### config.mk
export PLATFORM = asap7
export DESIGN_NAME = rf_text_pixel_shifter
export DESIGN_NICKNAME = d
export VERILOG_FILES = /design/src/rtl/rf_text_pkg.sv /design/src/rtl/rf_text_pixel_shifter_edge_det.sv /design/src/rtl/rf_text_pixel_shifter.sv
export SDC_FILE = /design/constraint.sdc
export NUM_CORES = 1
export LEC_CHECK = 0
export BUFFER_PORTS_ARGS = -buffer_cell BUFx2_ASAP7_75t_R
export CORE_ASPECT_RATIO = 0.8
export CORE_MARGIN = 1.5
export CORE_UTILIZATION = 51
export CORNER = TC
export DETAILED_ROUTE_END_ITERATION = 12
export MAX_ROUTING_LAYER = M5
export PLACE_DENSITY = 0.79
export SYNTH_ARGS = -nofsm -noshare
export SYNTH_HDL_FRONTEND = slang
export SYNTH_SLANG_ARGS = --single-unit
### constraint.sdc
# times in ps, capacitances in fF
create_clock -name dot_clk_i -period 320 [get_ports dot_clk_i]
set_input_delay 64 -clock dot_clk_i [delete_from_list [all_inputs] [get_ports dot_clk_i]]
set_output_delay 64 -clock dot_clk_i [all_outputs]
set_load 5 [all_outputs]
### src/rtl/rf_text_pkg.sv
`default_nettype none
// ============================================================================
// Package     : rf_text_pkg
// Description : Shared definitions for the text-mode pixel path. Holds the
//               character attribute bit positions, the attribute type and the
//               default colour width.
// Revision    : 1.0 - initial release
// ============================================================================
package rf_text_pkg;

    // Attribute nibble layout: {cursor, blink, underline, reverse}
    localparam int ATTR_REVERSE = 0;
    localparam int ATTR_UL      = 1;
    localparam int ATTR_BLINK   = 2;
    localparam int ATTR_CURSOR  = 3;

    typedef logic [3:0] attr_t;

    localparam int COLOR_BITS_DEFAULT = 24;

endpackage : rf_text_pkg
`default_nettype wire

### src/rtl/rf_text_pixel_shifter_edge_det.sv
`default_nettype none
// ============================================================================
// Module      : edge_det
// Description : Rising-edge detector. Registers the input once and flags the
//               clock in which it goes from 0 to 1, so a level held for many
//               clocks produces a single one-clock pulse.
// Ports       : clk   - clock, rising edge
//               rst_n - asynchronous active-low reset
//               d     - level input (already in the clk domain)
//               rise  - one-clock pulse on a 0->1 transition of d
// Revision    : 1.0 - initial release
// ============================================================================
module edge_det (
    input  logic clk,
    input  logic rst_n,
    input  logic d,
    output logic rise
);

    logic d_q;

    always_ff @(posedge clk or negedge rst_n) begin
        if (!rst_n) begin
            d_q <= 1'b0;
        end else begin
            d_q <= d;
        end
    end

    assign rise = d & ~d_q;

endmodule : edge_det
`default_nettype wire

### src/rtl/rf_text_pixel_shifter.sv
`default_nettype none
// ============================================================================
// Module      : rf_text_pixel_shifter
// Description : Serialises one glyph row per character cell into one colour
//               value per dot clock, applying fg/bg colour, reverse video,
//               underline, blink and cursor overlay.
// Ports       : dot_clk_i      - dot clock
//               rst_ni         - asynchronous active-low reset
//               ce_i           - character-cell strobe (RAM read request)
//               bmp_i          - glyph row, bit 0 leftmost (valid ce_i + 1)
//               fg_i, bg_i     - cell colours (valid with bmp_i)
//               attr_i         - {cursor, blink, underline, reverse}
//               maxScanpix_i   - last pixel index in a cell
//               scanline_i     - scanline within the cell (valid with bmp_i)
//               ulRow_i        - underline scanline
//               curStart_i/curEnd_i - inclusive cursor scanline range
//               hscale_i       - each pixel held hscale_i+1 clocks
//               vsync_i        - frame pulse, edge detected
//               blank_i        - forces output to zero (1-clock latency)
//               rgb_o          - registered pixel colour
//               blinkPhase_o   - current blink phase
// Revision    : 1.0 - initial release
// ============================================================================
module rf_text_pixel_shifter
    import rf_text_pkg::*;
#(
    parameter int pColorBits  = COLOR_BITS_DEFAULT,
    parameter int pBlinkShift = 4
) (
    input  logic                  dot_clk_i,
    input  logic                  rst_ni,
    input  logic                  ce_i,
    input  logic [63:0]           bmp_i,
    input  logic [pColorBits-1:0] fg_i,
    input  logic [pColorBits-1:0] bg_i,
    input  logic [3:0]            attr_i,
    input  logic [5:0]            maxScanpix_i,
    input  logic [5:0]            scanline_i,
    input  logic [5:0]            ulRow_i,
    input  logic [5:0]            curStart_i,
    input  logic [5:0]            curEnd_i,
    input  logic [1:0]            hscale_i,
    input  logic                  vsync_i,
    input  logic                  blank_i,
    output logic [pColorBits-1:0] rgb_o,
    output logic                  blinkPhase_o
);

    // ------------------------------------------------------------------
    // Cell state
    // ------------------------------------------------------------------
    logic                  ld;
    logic [63:0]           shreg;
    logic [5:0]            pix;
    logic [1:0]            rep;
    logic [pColorBits-1:0] fg_q;
    logic [pColorBits-1:0] bg_q;
    attr_t                 attr_q;
    logic                  ul_q;
    logic                  cur_q;

    // Blink state
    logic [pBlinkShift:0]  frame_cnt;
    logic                  vsync_rise;
    logic                  blink_phase;

    logic                  dot;

    // ------------------------------------------------------------------
    // Frame counter for blink; MSB is the blink phase
    // ------------------------------------------------------------------
    edge_det u_vsync_edge (
        .clk   (dot_clk_i),
        .rst_n (rst_ni),
        .d     (vsync_i),
        .rise  (vsync_rise)
    );

    always_ff @(posedge dot_clk_i or negedge rst_ni) begin
        if (!rst_ni) begin
            frame_cnt <= '0;
        end else if (vsync_rise) begin
            frame_cnt <= frame_cnt + 1'b1;
        end
    end

    assign blink_phase  = frame_cnt[pBlinkShift];
    assign blinkPhase_o = blink_phase;

    // ------------------------------------------------------------------
    // Load / shift. ld is the RAM read strobe delayed to line up with the
    // RAM data; a new load always wins over any remainder of the old cell.
    // ------------------------------------------------------------------
    always_ff @(posedge dot_clk_i or negedge rst_ni) begin
        if (!rst_ni) begin
            ld     <= 1'b0;
            shreg  <= '0;
            pix    <= '0;
            rep    <= '0;
            fg_q   <= '0;
            bg_q   <= '0;
            attr_q <= '0;
            ul_q   <= 1'b0;
            cur_q  <= 1'b0;
        end else begin
            ld <= ce_i;
            if (ld) begin
                shreg  <= bmp_i;
                fg_q   <= fg_i;
                bg_q   <= bg_i;
                attr_q <= attr_i;
                ul_q   <= (scanline_i == ulRow_i);
                cur_q  <= (scanline_i >= curStart_i) && (scanline_i <= curEnd_i);
                pix    <= '0;
                rep    <= '0;
            end else if (rep == hscale_i) begin
                rep   <= '0;
                shreg <= shreg >> 1;
                // Saturating so the gap test below stays true for long lines
                if (pix != 6'd63) begin
                    pix <= pix + 6'd1;
                end
            end else begin
                rep <= rep + 2'd1;
            end
        end
    end

    // ------------------------------------------------------------------
    // Overlay chain: gap -> underline -> blink -> reverse -> cursor.
    // Underline is applied before reverse so it inverts along with the glyph.
    // ------------------------------------------------------------------
    always_comb begin
        dot = (pix <= maxScanpix_i) ? shreg[0] : 1'b0;
        dot = dot | (ul_q & attr_q[ATTR_UL]);
        if (attr_q[ATTR_BLINK] & blink_phase) begin
            dot = 1'b0;
        end
        dot = dot ^ attr_q[ATTR_REVERSE];
        if (attr_q[ATTR_CURSOR] & cur_q & blink_phase) begin
            dot = ~dot;
        end
    end

    // ------------------------------------------------------------------
    // Output register
    // ------------------------------------------------------------------
    always_ff @(posedge dot_clk_i or negedge rst_ni) begin
        if (!rst_ni) begin
            rgb_o <= '0;
        end else if (blank_i) begin
            rgb_o <= '0;
        end else begin
            rgb_o <= dot ? fg_q : bg_q;
        end
    end

endmodule : rf_text_pixel_shifter
`default_nettype wire
== Word level (Yosys, flattened, before mapping) ==
Index checks and enable logic that the tools add are counted.

* Register bits: 157
* Output and inout bits: 25
* Input bits: 153
* Logic and storage cells: 46

* Order comparisons: 3
* Equal/unequal tests: 3
* Mux-type cells: 12
* Add/subtract/negate cells: 3
* Reduce and logical (&&, ||, !) cells: 4
* Bitwise operators: 9

{| class="wikitable"
|+ Operators by type and width
! kind !! number
|-
| 2-to-1 mux 64 bit || 2
|-
| 2-to-1 mux 24 bit || 2
|-
| 2-to-1 mux 6 bit || 3
|-
| less-or-equal comparator 6 bit || 2
|-
| adder 6 x 1 -> 6 bit (second input constant) || 1
|-
| equality test 6 bit || 1
|-
| >= comparator 6 bit || 1
|-
| != test 6 bit (second input constant) || 1
|-
| adder 5 x 1 -> 5 bit (second input constant) || 1
|-
| bitwise AND 1 bit || 5
|-
| 2-to-1 mux 2 bit || 2
|-
| nonzero test 2 bit || 2
|-
| 2-to-1 mux 1 bit || 3
|-
| adder 2 x 1 -> 2 bit (second input constant) || 1
|-
| equality test 2 bit || 1
|-
| inverter 1 bit || 2
|-
| AND reduction 2 bit || 1
|-
| logical AND 1 bit || 1
|-
| bitwise OR 1 bit || 1
|-
| bitwise XOR 1 bit || 1
|}

== Logic depth before layout (Yosys ltp) ==
Gate-level depths: netlist of the first run.

* Word-level depth: 9
* Depth in mapped cells: 8
* Mapped depth without buffers: 6

== Modules after synthesis ==
Synthesis of the first run repeated with hierarchy kept, for this count alone.

* Cells, all modules: 808
* Area total of the unflattened synthesis: 114.890 um^2

{| class="wikitable"
|+ By module, submodules not included
! module !! instances !! cells an instance !! sequential area each (um^2) !! area each (um^2)
|-
| rf_text_pixel_shifter || 1 || 805 || 59.136 || 114.322
|-
| edge_det || 1 || 3 || 0.379 || 0.569
|}

== Least setup slack after synthesis of the first run ==
OpenSTA, ideal clock, no wires.

* Path kind: register to register
* From: register frame_cnt[4]
* To: register rgb_o[10]
* Cell stages (with the launch flop): 8
* Clock period less this slack: 349.0 ps
* Required time: 300.4 ps
* Path buffers: 1
* Arrival: 329.4 ps
* Setup time: 19.6 ps
* Slack: -29.0 ps
* Cell sequence: DFFASRHQNx1 -> OR3x1 -> XOR2x2 -> OA211x2 -> OR4x2 -> NOR3x1 -> BUFx2 -> OA211x2

* Cells in the longest elaborated chain, start to end: 7
* Elaborated cells between the ends (all ways): 8
* Classes of those cells: mux: 4; bitwise: 4

{| class="wikitable"
|+ Ends and longest elaborated chain
! what !! RTL line !! text
|-
| start: declaration || rf_text_pixel_shifter.sv:63 || <nowiki>logic [pBlinkShift:0] frame_cnt;</nowiki>
|-
| start signal: assignment || rf_text_pixel_shifter.sv:83 || <nowiki>frame_cnt <= frame_cnt + 1'b1;</nowiki>
|-
| bitwise AND 1 bit || rf_text_pixel_shifter.sv:136 || <nowiki>if (attr_q[ATTR_BLINK] & blink_phase) begin</nowiki>
|-
| 2-to-1 mux 1 bit || rf_text_pixel_shifter.sv:136 ||
|-
| bitwise XOR 1 bit || rf_text_pixel_shifter.sv:139 || <nowiki>dot = dot ^ attr_q[ATTR_REVERSE];</nowiki>
|-
| inverter 1 bit || rf_text_pixel_shifter.sv:141 || <nowiki>dot = ~dot;</nowiki>
|-
| 2-to-1 mux 1 bit * || rf_text_pixel_shifter.sv:140 || <nowiki>if (attr_q[ATTR_CURSOR] & cur_q & blink_phase) begin</nowiki>
|-
| 2-to-1 mux 24 bit * || rf_text_pixel_shifter.sv:154 || <nowiki>rgb_o <= dot ? fg_q : bg_q;</nowiki>
|-
| 2-to-1 mux 24 bit * || rf_text_pixel_shifter.sv:151 || <nowiki>end else if (blank_i) begin</nowiki>
|-
| end signal: assignment || rf_text_pixel_shifter.sv:154 ||
|-
| end: declaration || rf_text_pixel_shifter.sv:45 || <nowiki>output logic [pColorBits-1:0] rgb_o,</nowiki>
|}

Every way passes the cells marked *; elsewhere a longest branch is shown, timed or not.
A chain may end at the register's enable or synchronous reset.

== Worst setup path in the final report of the first run ==
* From: register frame_cnt[4]
* To: register rgb_o[20]

Same word-level chain as after synthesis.

==> results of run 1 <==
[timing repair]
action                     in CTS  in global routing
gates resized for setup         1                  2
cloned                          0                  1
pin swaps                       3                  0
hold buffers                  119                  2
setup endpoints to repair      24                 24
hold endpoints to repair      148                  2
[final timing paths]
kind	start	endpoint	slack [ps]	cells past startpoint
max in group asynchronous	rst_ni	u_vsync_edge.d_q	197	3
setup reg to reg	frame_cnt[4]	rgb_o[20]	-18	7
hold / removal	rst_ni	shreg[38]	2	2
min in group dot_clk_i	ce_i	ld	13	3
setup / recovery	frame_cnt[4]	rgb_o[20]	-18	7
hold reg to reg	attr_q[2]	attr_q[2]	59	1
[cells by family (layout without fill, tap and decap cells)]
| family | after synthesis | in the layout |
|---|---|---|
| AO/OA/AOI/OAI | 291 | 291 |
| AND/OR/NAND/NOR | 125 | 125 |
| adder cells (fa/ha/maj) | 2 | 2 |
| buffers and inverters | 208 | 516 |
| XOR/XNOR | 21 | 21 |
| flip-flops | 157 | 157 |
| other | 1 | 157 |
[registers in the layout (all words and copies together), names as in the netlist, 2 cells and up]
| name | flops |
|---|---|
| attr_q | 4 |
| rgb_o | 24 |
| pix | 6 |
| fg_q | 24 |
| shreg | 64 |
| bg_q | 24 |
| frame_cnt | 5 |
| rep | 2 |
[area by class of cell]
| type | instances | area share (%) |
|---|---|---|
| Multi-Input combinational cell | 439 | 29.1 |
| Tie cell | 157 | 4.51 |
| Clock inverter | 14 | 1.70 |
| Timing Repair Buffer | 333 | 17.0 |
| Inverter | 151 | 4.36 |
| Clock buffer | 18 | 2.33 |
| Tap cell | 98 | 1.88 |
| Sequential cell | 157 | 39.1 |
[routing by layer]
layer / vias up / global-route usage, %
M1: 3437 / -
M2: 4793 / 23.1
M3: 692 / 19.0
M4: 122 / 3.42
M5: 0 / 3.57
M6: 0 / -
M7: - / -
[metrics by stage]
step / hold WS [ps] / setup TNS [ps]
after floorplan: 42.8 / -423
after global placement: 58.0 / -280
after detailed placement: 59.2 / -329
after CTS: 0.227 / -322
after global routing: 3.16 / -581
final: 2.08 / -386
[power by group through the flow]
| stage | Clock, mW | Sequential, mW | Combinational, mW |
|---|---|---|---|
| 3_5_place_dp | 0 | 0.632 | 0.565 |
| 5_1_grt | 0.542 | 0.624 | 0.629 |
| 2_1_floorplan | 0 | 0.630 | 0.451 |
| 4_1_cts | 0.524 | 0.621 | 0.595 |
| 3_3_place_gp | 0 | 0.631 | 0.560 |
| 6_report | 0.519 | 0.620 | 0.601 |
[worst max-delay path, delay by kind of cell, from the launching register on]
family	cells	cell delay, ps
simple gates	3	128
compound gates	2	74
flops	1	62
xor+xnor	1	33
buf+inv	1	30
[cells in the final DEF (no fill, tap or decap), types with 7 or more instances in the layout]
| master | synthesis | layout |
|---|---|---|
| OR4x1 | 27 | 27 |
| BUFx3 | 0 | 21 |
| OAI21x1 | 7 | 7 |
| XOR2x2 | 16 | 16 |
| NAND2x1 | 14 | 14 |
| BUFx2 | 55 | 297 |
| BUFx10 | 0 | 17 |
| NOR2x1 | 8 | 8 |
| AO21x1 | 175 | 175 |
| OA211x2 | 93 | 93 |
| TIEHIx1 | 1 | 157 |
| DFFASRHQNx1 | 157 | 157 |
| BUFx6f | 2 | 12 |
| INVx1 | 151 | 150 |
| AND2x2 | 54 | 54 |
==> reports/results.tsv, run 1 <==
metric	value	unit
effective utilization at floorplan	51.8	%
gr ovfl total	0	
YS warnings	1	
GRT Resource Usage Total	13.0	%
Post-Syn Area	115	µm²
Area contributors post-synth	DFFASRHQNx1 52%, AO21x1 13%, OA211x2 9.5%, INVx1 5.8%, AND2x2 4.1%	
maximum clock insertion buffer count	2	
max frequency	2.96	GHz
Finished Cell Area	152	µm²
Post-synth top cells	175 x AO21x1, 157 x DFFASRHQNx1, 151 x INVx1, 93 x OA211x2, 55 x BUFx2	
final design utilization	68.7	%
CP max FO	12	
RSZ-0062 raised after global routing	true	
H-tree Lvls	4	
Ports	178	
DP Area	137	µm²
endpoint class of the critical path	flop	
slew margin rel.	58.9	%
Hold Fails Final Rpt	0	
sequential share of power	35.7	%
die height	16.4	µm
vias in the first global route	8608	
first-pass GRT wire length	4.20	mm
wire length per cell	1.93	µm
CTS sink cnt	157	
DR pass1 iterations	4	
Total Power	1.74	mW
worst setup margin	-17.6	ps
Worst Hold Class	input pin to async pin	
startpoint types	flop	
Gate Count Post-Synth	805	
routability cong.	0.584	
post-layout min period	338	ps
die width	19.8	µm
Area growth, synth to finish	32.7	%
antenna-violating nets left	0	
Root Buffer	BUFx4	
# diodes	0	
XOR/XNOR share of the synthesized area	2.94	%
Final Cycle Share	106	%
register area share after synthesis	51.9	%
# rows	49	
Compound-Gate Fraction of Synth Area	25.3	%
setup bufs post-CTS	0	
max-cap violation count	0	
WL M4	330	µm
Port Buffers	177	
final count of pins violating max slew	0	
syn_area_per_cell	0.142	µm²
ratio of cells with drive above 1 in the final layout	43.2	%
Place WS	-15.7	ps
Finish-stage setup viols	24	
Crit Path Class	flop to flop	
Switching Fraction	34.0	%
clock power share	29.8	%
leak pwr	102	nW
simple-gate share of the synthesized area	10.1	%
Final #Nets	1409	
failing checks	setup timing	
power density over cell area	11400	mW/mm²
vias per cell	6.62	
DRC Markers	0	
Detail Placement HPWL	1.78	mm
largest net degree at the start of global routing	63	
DIE AREA	324	µm²
Worst Skew	6.76	ps
internal power	1.15	mW
worst path cell trace	OR3x1 -> XOR2x2 -> OA211x2 -> OR4x2 -> BUFx6f -> OR4x1 -> OA211x2	
Cells after DPL	1213	
CP most frequent cell	OA211x2	
register area	59.5	µm²
crit-path max cell delay	62	ps
CTS tree	done	
Yosys reg bits	157	
worst-margin pin slew	132	ps
cell taking the most area after synthesis	DFFASRHQNx1	
core area	221	µm²
Comb power frac	34.5	%
Worst-path clk slew	19	ps
Vias	9044	
VDD IR max	0.00445	V
count of cell types in the netlist	32	
post-synthesis adder-cell area fraction	0.229	%
most used standard cell by instance count after synthesis	AO21x1	
CTS Buf Count	17	
slowest CP cell	DFFASRHQNx1	
total routed wirelength	2.64	mm
Multi-input gate area	44.3	µm²
crit path DAT	413	ps
top sig layer	M5	
fraction of registers with async set/reset	100	%
Critical Path RT	396	ps
Post-synth top flop	DFFASRHQNx1	
M2 wire length	938	µm
largest family of logic cells by synthesized area	compound AO/OA/AOI/OAI gates	
Psw	591	µW
area fraction of the dominant cell type after synthesis	51.9	%
M3 wire length	1.22	mm
status	complete, but fails checks	
post-layout instance count excluding filler cells	1367	
Fill cells	1117	
worst-skew pair later-pin latency	85	ps
number of DRC markers in iteration 0	350	
(Power assumes the default switching activity.)
==> run 2, diff against run 1 <==
- TNS_END_PERCENT: not set -> 50
==> run 2 against run 1 <==
- utilization fell by 0.066 points
- the run still ends with setup timing unresolved
- power fell by 0.15%
- cell area barely moved
- non-clock buffer count fell by 1
- cell count barely moved
- sequential share of layout area barely moved
- combinational power barely moved
- sequential power barely moved
- critical path depth did not move
- setup slack got worse by 1.4 ps
- fmax fell by 0.42%
==> reports/results.tsv, run 2 (same netlist as run 1, synthesis figures left out) <==
metric	value	unit
routability cong.	0.584	
crit path DAT	415	ps
effective utilization at floorplan	51.8	%
worst setup margin	-19.0	ps
DP Area	137	µm²
failing checks	setup timing	
most common cell after layout, fill and taps aside	BUFx2	
CTS tree	done	
most frequent cells in the layout	297 x BUFx2, 175 x AO21x1, 157 x DFFASRHQNx1, 157 x TIEHIx1, 150 x INVx1	
Final Cycle Share	106	%
Ports	178	
endpoint class of the critical path	flop	
post-layout instance count excluding filler cells	1366	
Crit Path Class	flop to flop	
startpoint types	flop	
GRT Resource Usage Total	13.0	%
# diodes	0	
die width	19.8	µm
Root Buffer	BUFx4	
ratio of cells with drive above 1 in the final layout	43.1	%
hold_ws	4.07	ps
setup bufs post-CTS	0	
worst-margin pin slew	132	ps
status	complete, but fails checks	
slew margin rel.	58.8	%
worst-skew pair later-pin latency	85	ps
Cells after DPL	1213	
max reg flops	64	
core area	221	µm²
DRC Markers	0	
sequential share of power	35.7	%
M2 wire length	937	µm
total routed wirelength	2.64	mm
antenna-violating nets left	0	
wire length per cell	1.93	µm
Detail Placement HPWL	1.78	mm
die height	16.4	µm
Final #Nets	1408	
max-cap violation count	0	
internal power	1.15	mW
leak pwr	102	nW
Finished Cell Area	152	µm²
Worst Hold Class	input pin to async pin	
clock power share	29.9	%
Worst-path clk slew	18	ps
vias per cell	6.66	
DIE AREA	324	µm²
M3 wire length	1.22	mm
Total Power	1.74	mW
largest net degree at the start of global routing	63	
post-layout min period	339	ps
first-pass GRT wire length	4.20	mm
Vias	9100	
Biggest register	shreg	
Critical Path RT	396	ps
vias in the first global route	8612	
VDD IR max	0.00444	V
final count of pins violating max slew	0	
gr ovfl total	0	
WL M4	334	µm
RSZ-0062 raised after global routing	true	
DR pass1 iterations	4	
CTS sink cnt	157	
power density over cell area	11400	mW/mm²
maximum clock insertion buffer count	2	
Worst Skew	6.36	ps
number of DRC markers in iteration 0	343	
# rows	49	
H-tree Lvls	4	
Port Buffers	177	
Switching Fraction	34.0	%
Hold Fails Final Rpt	0	
Psw	591	µW
CP max FO	24	
max frequency	2.95	GHz
Comb power frac	34.4	%
Area growth, synth to finish	32.5	%
CTS Buf Count	17	
Finish-stage setup viols	24	
-- run 2: cell type report --
cell class              count  area [µm²]
fillers                  1119        69.5
flip-flops and latches    157        59.5
multi-input cells         439        44.3
repair buffers            332        25.7
tie cells                 157        6.87
inverters                 151        6.63
clock buffers              18        3.54
well taps                  98        2.86
clock inverters            14        2.58
-- run 2: final timing paths --
kind | startpoint | slack [ps] | cells past startpoint | to
max in group asynchronous | rst_ni | 198 | 3 | u_vsync_edge.d_q
min in group dot_clk_i | ce_i | 14 | 3 | ld
worst min register to register | attr_q[2] | 59 | 1 | attr_q[2]
worst max register to register | frame_cnt[4] | -19 | 7 | rgb_o[6]
worst max-delay path | frame_cnt[4] | -19 | 7 | rgb_o[6]
worst min-delay path | rst_ni | 4 | 2 | shreg[38]
-- run 2: critical path, stage by stage (launching register included) --
cell and delay (ps):
DFFASRHQNx1 62, OR3x1 36, XOR2x2 33, OA211x2 37, OR4x2 54, BUFx12f 28
OR4x1 36, OA211x2 37
-- run 2: power groups by stage --
stage | combinational (mW) | sequential [mW] | clock, mW
CTS | 0.595 | 0.621 | 0.524
global route | 0.625 | 0.624 | 0.542
floorplan | 0.451 | 0.630 | 0
global placement | 0.560 | 0.631 | 0
finish | 0.598 | 0.620 | 0.519
detailed placement | 0.565 | 0.632 | 0
-- run 2: timing repair --
item,4_1_cts,5_1_grt
pin swaps,3,1
endpoints found under the hold margin,148,2
hold buffers,119,2
resized for setup,1,0
setup endpoints to repair,24,24
-- run 2: per-layer routing --
metal	GRT usage (%)	vias up	share of wire (%)
M1	-	3435	-
M2	23.1	4826	36
M3	19.0	719	46
M4	3.42	120	13
M5	3.57	0	5.4
M6	-	0	0
M7	-	-	0
-- run 2: metrics by stage --
step	setup TNS, ps	utilization [%]	setup slack (ps)
after floorplan	-423	-	-21.1
after global placement	-280	61.8	-13.5
after detailed placement	-329	61.8	-15.7
after CTS	-322	68.6	-15.6
after global routing	-535	68.6	-25.4
final	-356	68.6	-19.0
